### src/rtl/pipe_ctrl.sv
// pipe_ctrl: pipeline control unit for the five-stage IF/ID/EX/MEM/WB core.
// Generates per-register stall/flush, services exceptions and control ops seen
// on the MEM/WB register, redirects fetch, and holds EPC/cause/int_en/int_mask.
// Optional build macro: XSOC_IRQ_EN enables the irq synchronizer, the
// interrupt mask register and int_detect; without it int_mask reads 8'hFF and
// int_detect is tied low.
module pipe_ctrl #(
  parameter logic [29:0] RESET_VECTOR = 30'h0,
  parameter logic [29:0] EXC_VECTOR   = 30'h4
) (
  input  logic        clk,
  input  logic        reset,
  input  logic        if_busy,
  input  logic        mem_busy,
  input  logic        ld_hazard,
  input  logic [29:0] mem_pc,
  input  logic        mem_en,
  input  logic        mem_br_flag,
  input  logic [1:0]  mem_ctrl_op,
  input  logic [4:0]  mem_dst_addr,
  input  logic [2:0]  mem_exp_code,
  input  logic [31:0] mem_out,
  input  logic [7:0]  irq,
  output logic        if_stall,
  output logic        id_stall,
  output logic        ex_stall,
  output logic        mem_stall,
  output logic        if_flush,
  output logic        id_flush,
  output logic        ex_flush,
  output logic        mem_flush,
  output logic [29:0] new_pc,
  output logic        int_detect,
  output logic [29:0] epc,
  output logic [2:0]  exp_code,
  output logic        int_en,
  output logic [7:0]  int_mask
);

  typedef enum logic {BOOT, RUN} state_t;

  localparam logic [1:0] OP_WRCR     = 2'd1;
  localparam logic [1:0] OP_EXRT     = 2'd2;
  localparam logic [4:0] CR_INT_EN   = 5'd0;
  localparam logic [4:0] CR_INT_MASK = 5'd1;

  // Restart address: a faulting delay-slot instruction restarts at its branch.
  function automatic logic [29:0] restart_pc(input logic [29:0] pc,
                                             input logic        in_slot);
    return in_slot ? (pc - 30'd1) : pc;
  endfunction

  state_t      state;
  logic        pre_int_en;
  logic        busy;
  logic        run_act;
  logic        exc_take;
  logic        exrt_take;
  logic        wrcr_take;
  logic [3:0]  stall_v;   // {if, id, ex, mem}
  logic [3:0]  flush_v;   // {if, id, ex, mem}

  assign busy      = if_busy | mem_busy;
  assign run_act   = (state == RUN) && !busy;
  assign exc_take  = run_act && mem_en && (mem_exp_code != 3'd0);
  assign exrt_take = run_act && mem_en && !exc_take && (mem_ctrl_op == OP_EXRT);
  assign wrcr_take = run_act && mem_en && !exc_take && (mem_ctrl_op == OP_WRCR);

  // Stall/flush/redirect decode in priority order; WRCR itself never
  // touches the pipeline, so a load-use hazard alongside it is still honoured.
  always_comb begin
    stall_v = 4'b0000;
    flush_v = 4'b0000;
    new_pc  = 30'h0;
    if (state == BOOT) begin
      flush_v = 4'b1111;
      new_pc  = RESET_VECTOR;
    end else if (busy) begin
      stall_v = 4'b1111;
    end else if (exc_take) begin
      flush_v = 4'b1111;
      new_pc  = EXC_VECTOR;
    end else if (exrt_take) begin
      flush_v = 4'b1111;
      new_pc  = epc;
    end else if (ld_hazard) begin
      stall_v = 4'b1100;
      flush_v = 4'b0100;
    end
  end

  assign {if_stall, id_stall, ex_stall, mem_stall} = stall_v;
  assign {if_flush, id_flush, ex_flush, mem_flush} = flush_v;

  // BOOT lasts exactly one cycle after reset, then RUN forever.
  always_ff @(posedge clk or posedge reset) begin
    if (reset) state <= BOOT;
    else       state <= RUN;
  end

  // Exception and interrupt-enable control registers.
  always_ff @(posedge clk or posedge reset) begin
    if (reset) begin
      epc        <= 30'h0;
      exp_code   <= 3'd0;
      int_en     <= 1'b0;
      pre_int_en <= 1'b0;
    end else if (exc_take) begin
      exp_code   <= mem_exp_code;
      epc        <= restart_pc(mem_pc, mem_br_flag);
      pre_int_en <= int_en;
      int_en     <= 1'b0;
    end else if (exrt_take) begin
      int_en     <= pre_int_en;
    end else if (wrcr_take && (mem_dst_addr == CR_INT_EN)) begin
      int_en     <= mem_out[0];
    end
  end

`ifdef XSOC_IRQ_EN
  logic [7:0] irq_sync_p0;
  logic [7:0] irq_sync_p1;
  logic       unused_data;

  assign unused_data = ^mem_out[31:8];

  // Two-flop synchronizer for the asynchronous interrupt lines.
  always_ff @(posedge clk or posedge reset) begin
    if (reset) begin
      irq_sync_p0 <= 8'h00;
      irq_sync_p1 <= 8'h00;
    end else begin
      irq_sync_p0 <= irq;
      irq_sync_p1 <= irq_sync_p0;
    end
  end

  // Interrupt mask register, written by WRCR to index 1.
  always_ff @(posedge clk or posedge reset) begin
    if (reset) begin
      int_mask <= 8'hFF;
    end else if (wrcr_take && (mem_dst_addr == CR_INT_MASK)) begin
      int_mask <= mem_out[7:0];
    end
  end

  assign int_detect = int_en && (|(irq_sync_p1 & ~int_mask));
`else
  logic unused_data;

  assign unused_data = ^{mem_out[31:1], irq, CR_INT_MASK};
  assign int_mask    = 8'hFF;
  assign int_detect  = 1'b0;
`endif

endmodule

### config.mk
export PLATFORM = ihp-sg13g2
export DESIGN_NAME = pipe_ctrl
export DESIGN_NICKNAME = d
export VERILOG_FILES = /design/src/rtl/pipe_ctrl.sv
export SDC_FILE = /design/constraint.sdc
export NUM_CORES = 1
export LEC_CHECK = 0
export BUFFER_PORTS_ARGS = -buffer_cell sg13g2_buf_4
export CORE_UTILIZATION = 49
export CTS_BUF_LIST = sg13g2_buf_4
export DETAILED_ROUTE_END_ITERATION = 10
export MAX_ROUTING_LAYER = Metal4
export PLACE_DENSITY = 0.9
export SLEW_MARGIN = 20
export SYNTH_ARGS = -nofsm -noshare
export SYNTH_HDL_FRONTEND = slang
export SYNTH_SLANG_ARGS = --single-unit
### constraint.sdc
create_clock -name clk -period 1.9 [get_ports clk]
set_input_delay 0.285 -clock clk [delete_from_list [all_inputs] [get_ports clk]]
set_output_delay 0.285 -clock clk [all_outputs]
set_load 0.03 [all_outputs]
After elaboration in Yosys (flattened, before gate mapping)
Index checks and enable logic that the tools add are counted.

storage, ports and cells
  register bits after elaboration = 36
  output and inout bits = 81
  word-level logic and storage cells = 39

cells by class
  reductions and logical operators = 12
  eq/ne operators = 2
  bitwise operators = 1
  add/sub/neg operators = 1
  mux-type cells = 18

operators with widths
  cell                                                                   number
  30-bit two-way mux                                                     5
  4-bit two-way mux                                                      9
  30-bit by 1-bit subtractor with 30-bit output (second input constant)  1
  1-bit logical AND                                                      7
  3-bit nonzero test                                                     2
  5-bit logical NOT                                                      1
  1-bit two-way mux                                                      3
  3-bit two-way mux                                                      1
  2-bit by 1-bit == test with 1-bit output (second input constant)       1
  2-bit == test (second input constant)                                  1
  1-bit logical NOT                                                      2
  1-bit bitwise OR                                                       1

Logic depth before layout (Yosys ltp)
Gate-level depths: netlist of the first run.

  word-level depth = 12
  depth in mapped cells = 8
  gate-level depth less buffers = 5

Worst setup path before layout of the first run
Ideal clock, no wire load.

  path kind = in2out
  start = input port mem_exp_code[2]
  end = output port if_stall
  slack = -0.031 ns
  stages on the path = 7
  data required time = 1.615 ns
  data arrival time = 1.646 ns
  buffers on the path = 3
  path through = or3_1 -> nand2b_1 -> buf_4 -> buf_2 -> nand3_1 -> o21ai_1 -> buf_1

between the ends
  cells in the longest elaborated chain, start to end = 9

RTL lines
  item                             line  text
  start: declaration               21    input logic [2:0] mem_exp_code,
  3-bit nonzero test *             65    assign exc_take = run_act && mem_en && (mem_exp_code != 3'd0);
  1-bit logical AND *              65
  1-bit logical NOT                66    assign exrt_take = run_act && mem_en && !exc_take && (mem_ctrl_op == OP_EXRT);
  1-bit logical AND (2 in series)  66
  4-bit two-way mux                83    end else if (exrt_take) begin
  4-bit two-way mux *              80    end else if (exc_take) begin
  4-bit two-way mux *              78    end else if (busy) begin
  4-bit two-way mux *              75    if (state == BOOT) begin
  end: declaration                 24    output logic if_stall,

Every way passes the cells marked *; elsewhere a longest branch is shown, timed or not.

Worst setup path in the final report of the first run
  start = register state
  end = output port new_pc[17]

between the ends
  cells in the longest elaborated chain, start to end = 10

RTL lines
  item                             line    text
  start: declaration               53      state_t state;
  start signal: assignment         97      if (reset) state <= BOOT;
  start signal: assignment         98      else state <= RUN;
  1-bit logical AND                64      assign run_act = (state == RUN) && !busy;
  1-bit logical AND                65, 66
  1-bit logical AND                65
  1-bit logical NOT                66
  1-bit logical AND (2 in series)  66
  30-bit two-way mux               83
  30-bit two-way mux               80
  30-bit two-way mux               78
  30-bit two-way mux *             75
  end: declaration                 32      output logic [29:0] new_pc,

Marked as above.

==> results.sh, run 1 <==
export IMPL_min_path_type="primary input to flip-flop"
export IMPL_ys_warnings_count=1
export IMPL_path_delay_family="buffers and inverters"
export IMPL_clkTransAtPathRegs_ps=40
export IMPL_syn_inst=268
export IMPL_h_tree_depth=3
export IMPL_drv_fanout=0
export IMPL_required_ps=1620
export IMPL_multi_input_area_mm2=0.00194
export IMPL_p_int_w=0.00164
export IMPL_cp_max_fo=8
export IMPL_hold_end="exp_code[0]"
export IMPL_fin_crit_ps=1680
export IMPL_worst_path_max_delay_cell="dfrbpq_1"
export IMPL_core_area_mm2=0.00789
export IMPL_insertion_delay_ps=220
export IMPL_rows=23
export IMPL_min_from="mem_exp_code[0]"
export IMPL_floorplan_initialDensity_pct=51.5
export IMPL_antenna_found_initial=0
export IMPL_hold_viol_final=0
export IMPL_gp_congestion=0.642
export IMPL_ir_worst_vdd_mv=3.20
export IMPL_crit_path_end_kind="output pin"
export IMPL_switchingPower_w=0.000539
export IMPL_slew_headroom_pct=85.2
export IMPL_r2r_start="state"
export IMPL_synth_avg_cell_area_um2=15.2
export IMPL_overflow=0
export IMPL_worstPathCellList="nand3_1 > nor4_2 > buf_1 > buf_1 > and2_1 > buf_4"
export IMPL_grt_pass1_wl_um=15100
export IMPL_die_w_um=126
export IMPL_dp_hpwl_um=8710
export IMPL_num_io_pins=168
export IMPL_start_kind="flip-flop"
export IMPL_cp_num_buf_inv=3
export IMPL_cts_buffers=9
export IMPL_place_ws_ps=249
export IMPL_wl_per_cell_um=24.5
export IMPL_whs_path_depth=3
export IMPL_cts_max_path_buffers=2
export IMPL_ys_seq_area_share_pct=43.4
export IMPL_vias=2127
export IMPL_drive_above_1_share_pct=33.6
export IMPL_status="complete, no violations"
export IMPL_regArea_mm2=0.00176
export IMPL_pwr_share_clk_pct=16.0
export IMPL_avgViaCountPerCell=5.25
export IMPL_crit_arrival_ps=1400
export IMPL_n_fill_cell=355
export IMPL_synth_area_mm2=0.00406
export IMPL_p_per_area_mw_per_mm2=369
export IMPL_grt_max_degree=9
export IMPL_final_max_slew_viol_count=0
export IMPL_fin_nets=490
export IMPL_tritoncts="done"
export IMPL_rrSetupSlack_ps=490
export IMPL_r2r_cells=7
export IMPL_insertedDiodeCount=0
export IMPL_postCtsHoldBufs=0
export IMPL_antenna_left=0
export IMPL_synth_seq_cells=36
export IMPL_min_period_over_period_pct=88.7
export IMPL_worst_pin_slew_ps=370
export IMPL_drt_iter0_markers=104
export IMPL_cts_resized_gates=0
export IMPL_combinationalPowerShare_pct=25.2
export IMPL_worstSetupPathType="flip-flop to output pin"
export IMPL_p_sw_share_pct=24.7
export IMPL_max_freq_mhz=593
export IMPL_clock_sinks=36
export IMPL_maxCapViolCount=0
export IMPL_dr_pass1_iters=4
export IMPL_portBuffers=119
export IMPL_worstReg2RegEnd="epc[26]"
export IMPL_finalSetupViolCount=0
export IMPL_grt_pass1_vias=2239
export IMPL_cts_root_buf="buf_4"
export IMPL_nWellTaps=0
export IMPL_area_growth_pct=45.2
export IMPL_cts_setup_buffers=0
export IMPL_seqPwrFrac_pct=58.8
export IMPL_gr_usage_all_layers_pct=12.0
export IMPL_final_setup_worst_slack_ps=215
export IMPL_die_area_mm2=0.0159
export IMPL_tns_ps=0
export IMPL_drc=0
export IMPL_grt_setup_unrepaired="no"
export IMPL_cp_common_cell="buf_1"
export IMPL_p_leak_nw=176
export IMPL_synth_distinct_cells=31
export IMPL_wirelength_um=9910
export IMPL_fin_skew_ps=4.92
export IMPL_cpPeakStageDelay_ps=220
export IMPL_die_y_um=126
export IMPL_finalCoreUtilization_pct=74.8
==> flip-flops by register name (all words and copies together) (netlist names) <==
signal / flops
int_en: 1
state: 1
pre_int_en: 1
exp_code: 3
epc: 30
==> synthesized netlist by cell type <==
master    instances  area, um^2
dfrbpq_1         36        1760
o21ai_1          35         318
nand2_1          33         240
and2_1           27         245
xnor2_1          24         348
buf_1            16         116
inv_1            12        65.3
nor3_1           12         109
nor4_1           12         131
nor2_1           11        79.8
buf_4             6        87.1
nand3_1           4        36.3
nand4_1           4        43.5
nor4_2            4        87.1
a21oi_1           3        27.2
buf_2             3        27.2
mux2_1            3        54.4
nand2b_1          3        27.2
or3_1             3        38.1
xor2_1            3        43.5
a22oi_1           2        21.7
buf_8             2        47.2
or2_1             2        18.1
a21o_1            1        12.7
and4_1            1        14.5
nand3b_1          1        12.7
nor2_2            1        10.9
nor2b_2           1        12.7
or2_2             1        10.9
tiehi             1        7.26
tielo             1        7.26
==> layout by cell type (no fill, tap or decap) <==
cell type  synthesis  layout
a21o_1             1       1
a21oi_1            3       3
a22oi_1            2       2
and2_1            27      27
and4_1             1       1
buf_1             16      23
buf_2              3       1
buf_4              6     128
dfrbpq_1          36      36
inv_1             12      16
mux2_1             3       3
nand2_1           33      33
nand2b_1           3       3
nand3_1            4       4
nand3b_1           1       1
nand4_1            4       4
nor2_1            11      11
nor2_2             1       1
nor2b_2            1       1
nor3_1            12      12
nor4_1            12      12
nor4_2             4       4
o21ai_1           35      35
or2_1              2       2
or2_2              1       1
or3_1              3       3
tiehi              1       9
tielo              1       1
xnor2_1           24      24
xor2_1             3       3
==> how the worst max path moves through the flow <==
stage | cells past startpoint | startpoint | end
after floorplan | 7 | mem_exp_code[2] | if_stall
after global placement | 8 | mem_exp_code[2] | id_flush
after detailed placement | 8 | mem_exp_code[2] | id_flush
after CTS | 6 | state | new_pc[26]
after global routing | 6 | state | new_pc[26]
final | 6 | state | new_pc[17]
==> per-stage QoR <==
step / power (W) / hold WS (ps) / area, um^2 / instances
6_report: 0.00218 / 252 / 5900 / 405
4_1_cts: 0.00219 / 244 / 5900 / 405
3_3_place_gp: 0.00183 / 275 / 5750 / 392
3_5_place_dp: 0.00185 / 283 / 5750 / 392
2_1_floorplan: 0.00154 / 264 / 4120 / 276
5_1_grt: 0.00228 / 242 / 5900 / 405
==> cells by family (layout without fill, tap and decap cells) <==
logic type,count (synthesis),in the layout,share of synthesized area [%]
other,2,10,0.357
AOI/OAI and AO/OA,41,41,9.33
muxes,3,3,1.34
and+or+nand+nor,120,120,27.5
xor gates and xnor gates,27,27,9.65
buffers and inverters,39,168,8.44
DFF,36,36,43.4
==> worst min-delay path: stages <==
cell and delay, ps:
buf_4 60, inv_1 30, o21ai_1 60
==> final cells by class <==
class                           instances  share of cell area (%)
Multi-Input combinational cell        191                    32.9
Timing Repair Buffer                  143                    32.3
Sequential cell                        36                    29.9
Clock buffer                            9                    2.21
Tie cell                               10                    1.23
Inverter                               12                    1.11
Clock inverter                          4                   0.369
==> power groups by stage <==
stage	clock, W	sequential (W)	combinational (W)
after CTS	0.000356	0.00128	0.000553
final	0.000348	0.00128	0.000549
after floorplan	0	0.00141	0.000136
after detailed placement	0	0.00129	0.000554
after global routing	0.000393	0.00130	0.000585
after global placement	0	0.00129	0.000538
==> routing by layer <==
| layer | wire [um] | GRT usage [%] | share of wire (%) |
|---|---|---|---|
| Metal3 | 3810 | 11.7 | 38 |
| Metal4 | 68 | 0 | 0.69 |
| Metal5 | 0 | - | 0 |
| Metal2 | 6030 | 24.3 | 61 |
No activity file was read; power rests on OpenSTA's default activity.
==> inputs of run 2 (changes only) <==
Settings changed: CORE_ASPECT_RATIO from default to 1.4.
==> run 2 against run 1 <==
Global-route usage is 0.82 points higher. Wire length is 3.7% higher. Non-clock buffer count is 2 higher. Critical path type unchanged.
==> results.sh, run 2 (same netlist as run 1, synthesis figures left out) <==
export IMPL_portBuffers=119
export IMPL_required_ps=1620
export IMPL_gr_usage_all_layers_pct=12.8
export IMPL_vias=2210
export IMPL_worst_path_max_delay_cell="dfrbpq_1"
export IMPL_drive_above_1_share_pct=33.7
export IMPL_insertion_delay_ps=220
export IMPL_maxCapViolCount=0
export IMPL_fin_nets=492
export IMPL_area_growth_pct=45.6
export IMPL_dr_pass1_iters=4
export IMPL_cp_num_buf_inv=3
export IMPL_wl_metal2_um=6480
export IMPL_wl_per_cell_um=25.3
export IMPL_wl_metal4_um=209
export IMPL_antenna_left=0
export IMPL_drv_fanout=0
export IMPL_h_tree_depth=3
export IMPL_floorplan_initialDensity_pct=50.3
export IMPL_p_leak_nw=183
export IMPL_final_max_slew_viol_count=0
export IMPL_fin_skew_ps=2.96
export IMPL_top_regs="epc (30), exp_code (3)"
export IMPL_overflow=0
export IMPL_die_area_mm2=0.0160
export IMPL_num_io_pins=168
export IMPL_min_from="mem_exp_code[0]"
export IMPL_die_w_um=112
export IMPL_cts_buffers=9
export IMPL_grt_max_degree=9
export IMPL_drc=0
export IMPL_regMostFlops="epc"
export IMPL_fin_crit_ps=1720
export IMPL_cts_max_path_buffers=2
export IMPL_drt_iter0_markers=178
export IMPL_min_path_type="primary input to flip-flop"
export IMPL_r2r_start="state"
export IMPL_crit_arrival_ps=1430
export IMPL_worst_pin_slew_ps=345
export IMPL_metal3_length_um=3590
export IMPL_wirelength_um=10300
export IMPL_cp_max_fo=8
export IMPL_clock_sinks=36
export IMPL_avgViaCountPerCell=5.43
export IMPL_dp_hpwl_um=9010
export IMPL_insertedDiodeCount=0
export IMPL_rows=28
export IMPL_final_common_cell="buf_4"
export IMPL_p_per_area_mw_per_mm2=370
export IMPL_grt_setup_unrepaired="no"
export IMPL_tritoncts="done"
export IMPL_crit_path_end_kind="output pin"
export IMPL_fin_hold_ws_ps=242
export IMPL_finalSetupViolCount=0
export IMPL_largest_reg_flops=30
export IMPL_tns_ps=0
export IMPL_min_period_over_period_pct=90.5
export IMPL_worstPathCellList="nand3_1 > nor4_2 > buf_2 > buf_1 > and2_1 > buf_4"
export IMPL_ir_worst_vdd_mv=3.19
export IMPL_clkTransAtPathRegs_ps=40
export IMPL_core_area_mm2=0.00808
export IMPL_die_y_um=143
export IMPL_worstSetupPathType="flip-flop to output pin"
export IMPL_crit_path_start="state"
export IMPL_max_freq_mhz=582
export IMPL_path_delay_family="simple AND/OR/NAND/NOR gates"
export IMPL_cpPeakStageDelay_ps=230
export IMPL_cts_root_buf="buf_4"
export IMPL_slew_headroom_pct=86.2
export IMPL_most_common_layout_cells="buf_4, dfrbpq_1, o21ai_1"
export IMPL_antenna_found_initial=0
export IMPL_nWellTaps=0
export IMPL_grt_pass1_wl_um=15900
export IMPL_gp_congestion=0.652
export IMPL_grt_pass1_vias=2233
export IMPL_status="complete, no violations"
export IMPL_start_kind="flip-flop"
export IMPL_hold_viol_final=0
==> run 2: cell types whose count changed in the layout (fill, tap and decap cells not counted), sizes merged <==
cell,before,now
buf,152,154
==> run 2: final timing paths <==
kind / endpoint / slack, ps / depth (start not counted)
min: exp_code[0] / 240 / 3
max: new_pc[20] / 180 / 6
max in group asynchronous: epc[14] / 1070 / 4
min in group asynchronous: int_en / 310 / 2
min reg2reg: exp_code[0] / 300 / 2
max reg2reg: epc[2] / 540 / 6
==> run 2: report_power, final <==
group	internal, W	switching [W]	total [W]
clock network	0.000180	0.000173	0.000353
logic	0.000247	0.000301	0.000548
registers	0.00121	0.0000743	0.00129
==> run 2: layout make-up <==
class,count,area [um^2]
Inverter,12,65.3
Sequential cell,36,1760
Tie cell,10,72.6
Multi-Input combinational cell,191,1940
Clock inverter,4,21.8
Clock buffer,9,131
Fill cell,389,2160
Timing Repair Buffer,145,1920
==> run 2: stage by stage <==
stage	worst slack (ps)	std cells	total power, W	instance area (um^2)	util [%]
2_1_floorplan	9.36	276	0.00154	4120	-
5_1_grt	37.2	407	0.00228	5910	73.2
3_3_place_gp	259	393	0.00183	5760	71.2
6_report	180	407	0.00219	5910	73.2
4_1_cts	122	406	0.00221	5910	73.1
3_5_place_dp	207	393	0.00185	5760	71.2
==> run 2: layer usage <==
metal,vias to the layer above,track usage (%),part of all wire [%]
Metal3,52,11.3,35
Metal5,-,-,0
Metal1,1186,-,-
Metal4,0,0,2.0
Metal2,972,27.7,63
==> run 2: worst register-to-register path: cells and delay by family (launching register included) <==
family | cells | stage delay (ps)
flip-flops | 1 | 230
AND/OR/NAND/NOR | 2 | 420
buffers and inverters | 2 | 350
AO/OA/AOI/OAI | 2 | 250
==> run 2: timing repair <==
action / CTS / global route
endpoints found under the hold margin: 0 / 0
gates resized for setup: 0 / 0
setup buffers: 0 / 1
endpoints found under the setup margin: 0 / 8
hold buffers: 0 / 0
==> inputs of run 3 (changes only) <==
==> constraint.sdc (replaced) <==
create_clock -name clk -period 1.9 [get_ports clk]
set_input_delay 0.095 -clock clk [delete_from_list [all_inputs] [get_ports clk]]
set_output_delay 0.095 -clock clk [all_outputs]
set_load 0.03 [all_outputs]
==> run 3 against run 2 <==
Clock power increased by 1%. Via count decreased by 1.3%. Sequential power about the same. Register-to-register slack improved by 20 ps. Critical path type unchanged.
==> results.sh, run 3 (same netlist as run 1, synthesis figures left out) <==
export IMPL_status="complete, no violations"
export IMPL_rows=28
export IMPL_top_regs="epc (30), exp_code (3)"
export IMPL_grt_setup_unrepaired="no"
export IMPL_crit_arrival_ps=1440
export IMPL_most_common_layout_cells="buf_4, dfrbpq_1, o21ai_1"
export IMPL_final_setup_worst_slack_ps=369
export IMPL_crit_path_end_kind="output pin"
export IMPL_fin_hold_ws_ps=54.1
export IMPL_portBuffers=119
export IMPL_worstSetupPathType="flip-flop to output pin"
export IMPL_num_io_pins=168
export IMPL_die_w_um=112
export IMPL_core_area_mm2=0.00808
export IMPL_grt_max_degree=9
export IMPL_floorplan_initialDensity_pct=50.3
export IMPL_r2r_cells=6
export IMPL_final_max_slew_viol_count=0
export IMPL_wl_metal4_um=160
export IMPL_maxCapViolCount=0
export IMPL_largest_reg_flops=30
export IMPL_path_delay_family="simple AND/OR/NAND/NOR gates"
export IMPL_rrSetupSlack_ps=560
export IMPL_drc=0
export IMPL_cpPeakStageDelay_ps=220
export IMPL_start_kind="flip-flop"
export IMPL_h_tree_depth=3
export IMPL_tritoncts="done"
export IMPL_metal3_length_um=3510
export IMPL_required_ps=1800
export IMPL_min_period_over_period_pct=80.6
export IMPL_ir_worst_vdd_mv=2.57
export IMPL_insertion_delay_ps=220
export IMPL_regMostFlops="epc"
export IMPL_gr_usage_all_layers_pct=12.5
export IMPL_drv_fanout=0
export IMPL_die_y_um=143
export IMPL_avgViaCountPerCell=5.41
export IMPL_fin_nets=488
export IMPL_antenna_left=0
export IMPL_r2r_start="state"
export IMPL_grt_pass1_wl_um=15500
export IMPL_cp_num_buf_inv=3
export IMPL_worst_path_max_delay_cell="dfrbpq_1"
export IMPL_p_leak_nw=186
export IMPL_finalSetupViolCount=0
export IMPL_insertedDiodeCount=0
export IMPL_max_freq_mhz=653
export IMPL_clkTransAtPathRegs_ps=40
export IMPL_cts_setup_buffers=0
export IMPL_cts_resized_gates=0
export IMPL_crit_path_start="state"
export IMPL_tns_ps=0
export IMPL_area_growth_pct=44.8
export IMPL_die_area_mm2=0.0160
export IMPL_antenna_found_initial=0
export IMPL_nWellTaps=0
export IMPL_wl_metal2_um=6410
export IMPL_drt_iter0_markers=171
export IMPL_min_path_type="primary input to flip-flop"
export IMPL_drive_above_1_share_pct=33.7
export IMPL_grt_pass1_vias=2164
export IMPL_gp_congestion=0.648
export IMPL_worstReg2RegEnd="epc[21]"
export IMPL_dp_hpwl_um=8820
export IMPL_final_common_cell="buf_4"
export IMPL_clock_sinks=36
export IMPL_wl_per_cell_um=25.0
export IMPL_place_ws_ps=453
export IMPL_wirelength_um=10100
export IMPL_slew_headroom_pct=83.1
export IMPL_p_per_area_mw_per_mm2=372
export IMPL_cts_root_buf="buf_4"
export IMPL_fin_crit_ps=1530
export IMPL_cts_buffers=9
export IMPL_dr_pass1_iters=4
export IMPL_postCtsHoldBufs=0
export IMPL_worst_pin_slew_ps=425
export IMPL_hold_viol_final=0
export IMPL_path_depth=6
export IMPL_vias=2181
export IMPL_fin_skew_ps=3.86
export IMPL_cp_common_cell="buf_1"
export IMPL_worstPathCellList="nand3_1 > nor4_2 > buf_1 > buf_1 > and2_1 > buf_4"
export IMPL_cp_max_fo=8
export IMPL_overflow=0
export IMPL_cts_max_path_buffers=2
export IMPL_cp_endpoint="new_pc[24]"
run 3: cell types whose count changed in the layout (fill, tap and decap cells not counted), sizes merged:
cell,delta
buf,-4
run 3: worst min path at each step:
stage	from	endpoint	cells past startpoint
4_1_cts	mem_exp_code[0]	exp_code[0]	3
3_3_place_gp	exp_code[0]	exp_code[0]	2
5_1_grt	mem_exp_code[0]	exp_code[0]	3
6_report	mem_exp_code[0]	exp_code[0]	3
3_5_place_dp	mem_exp_code[0]	exp_code[0]	3
2_1_floorplan	mem_pc[3]	epc[3]	2
run 3: area by class of cell:
class	count	area (um^2)
Fill cell	380	2190
Multi-Input combinational cell	191	1940
Timing Repair Buffer	141	1890
Sequential cell	36	1760
Clock buffer	9	131
Tie cell	10	72.6
Inverter	12	65.3
Clock inverter	4	21.8
run 3: worst register-to-register path, delay by kind of cell, from the launching register on:
family          cells  stage delay [ps]
flops               1              220
compound gates      1              110
buf+inv             3              480
simple gates        2              390
run 3: metal layers:
layer / track usage (%) / vias up / part of all wire [%]
Metal3: 10.8 / 46 / 35
Metal2: 27.2 / 963 / 64
Metal4: 0 / 0 / 1.6
Metal1: - / 1172 / -
Metal5: - / - / 0
run 3: power breakdown:
group	switching, W	internal [W]	total [W]
clock	0.000178	0.000180	0.000358
combinational	0.000302	0.000247	0.000549
sequential	0.0000704	0.00121	0.00128
run 3: per-stage QoR:
step	utilization (%)	instances	instance area, um^2	total power (W)
after floorplan	-	276	4120	0.00154
after CTS	72.8	403	5880	0.00220
after global placement	71.0	390	5730	0.00183
after global routing	72.8	403	5880	0.00228
final	72.8	403	5880	0.00219
after detailed placement	71.0	390	5730	0.00185
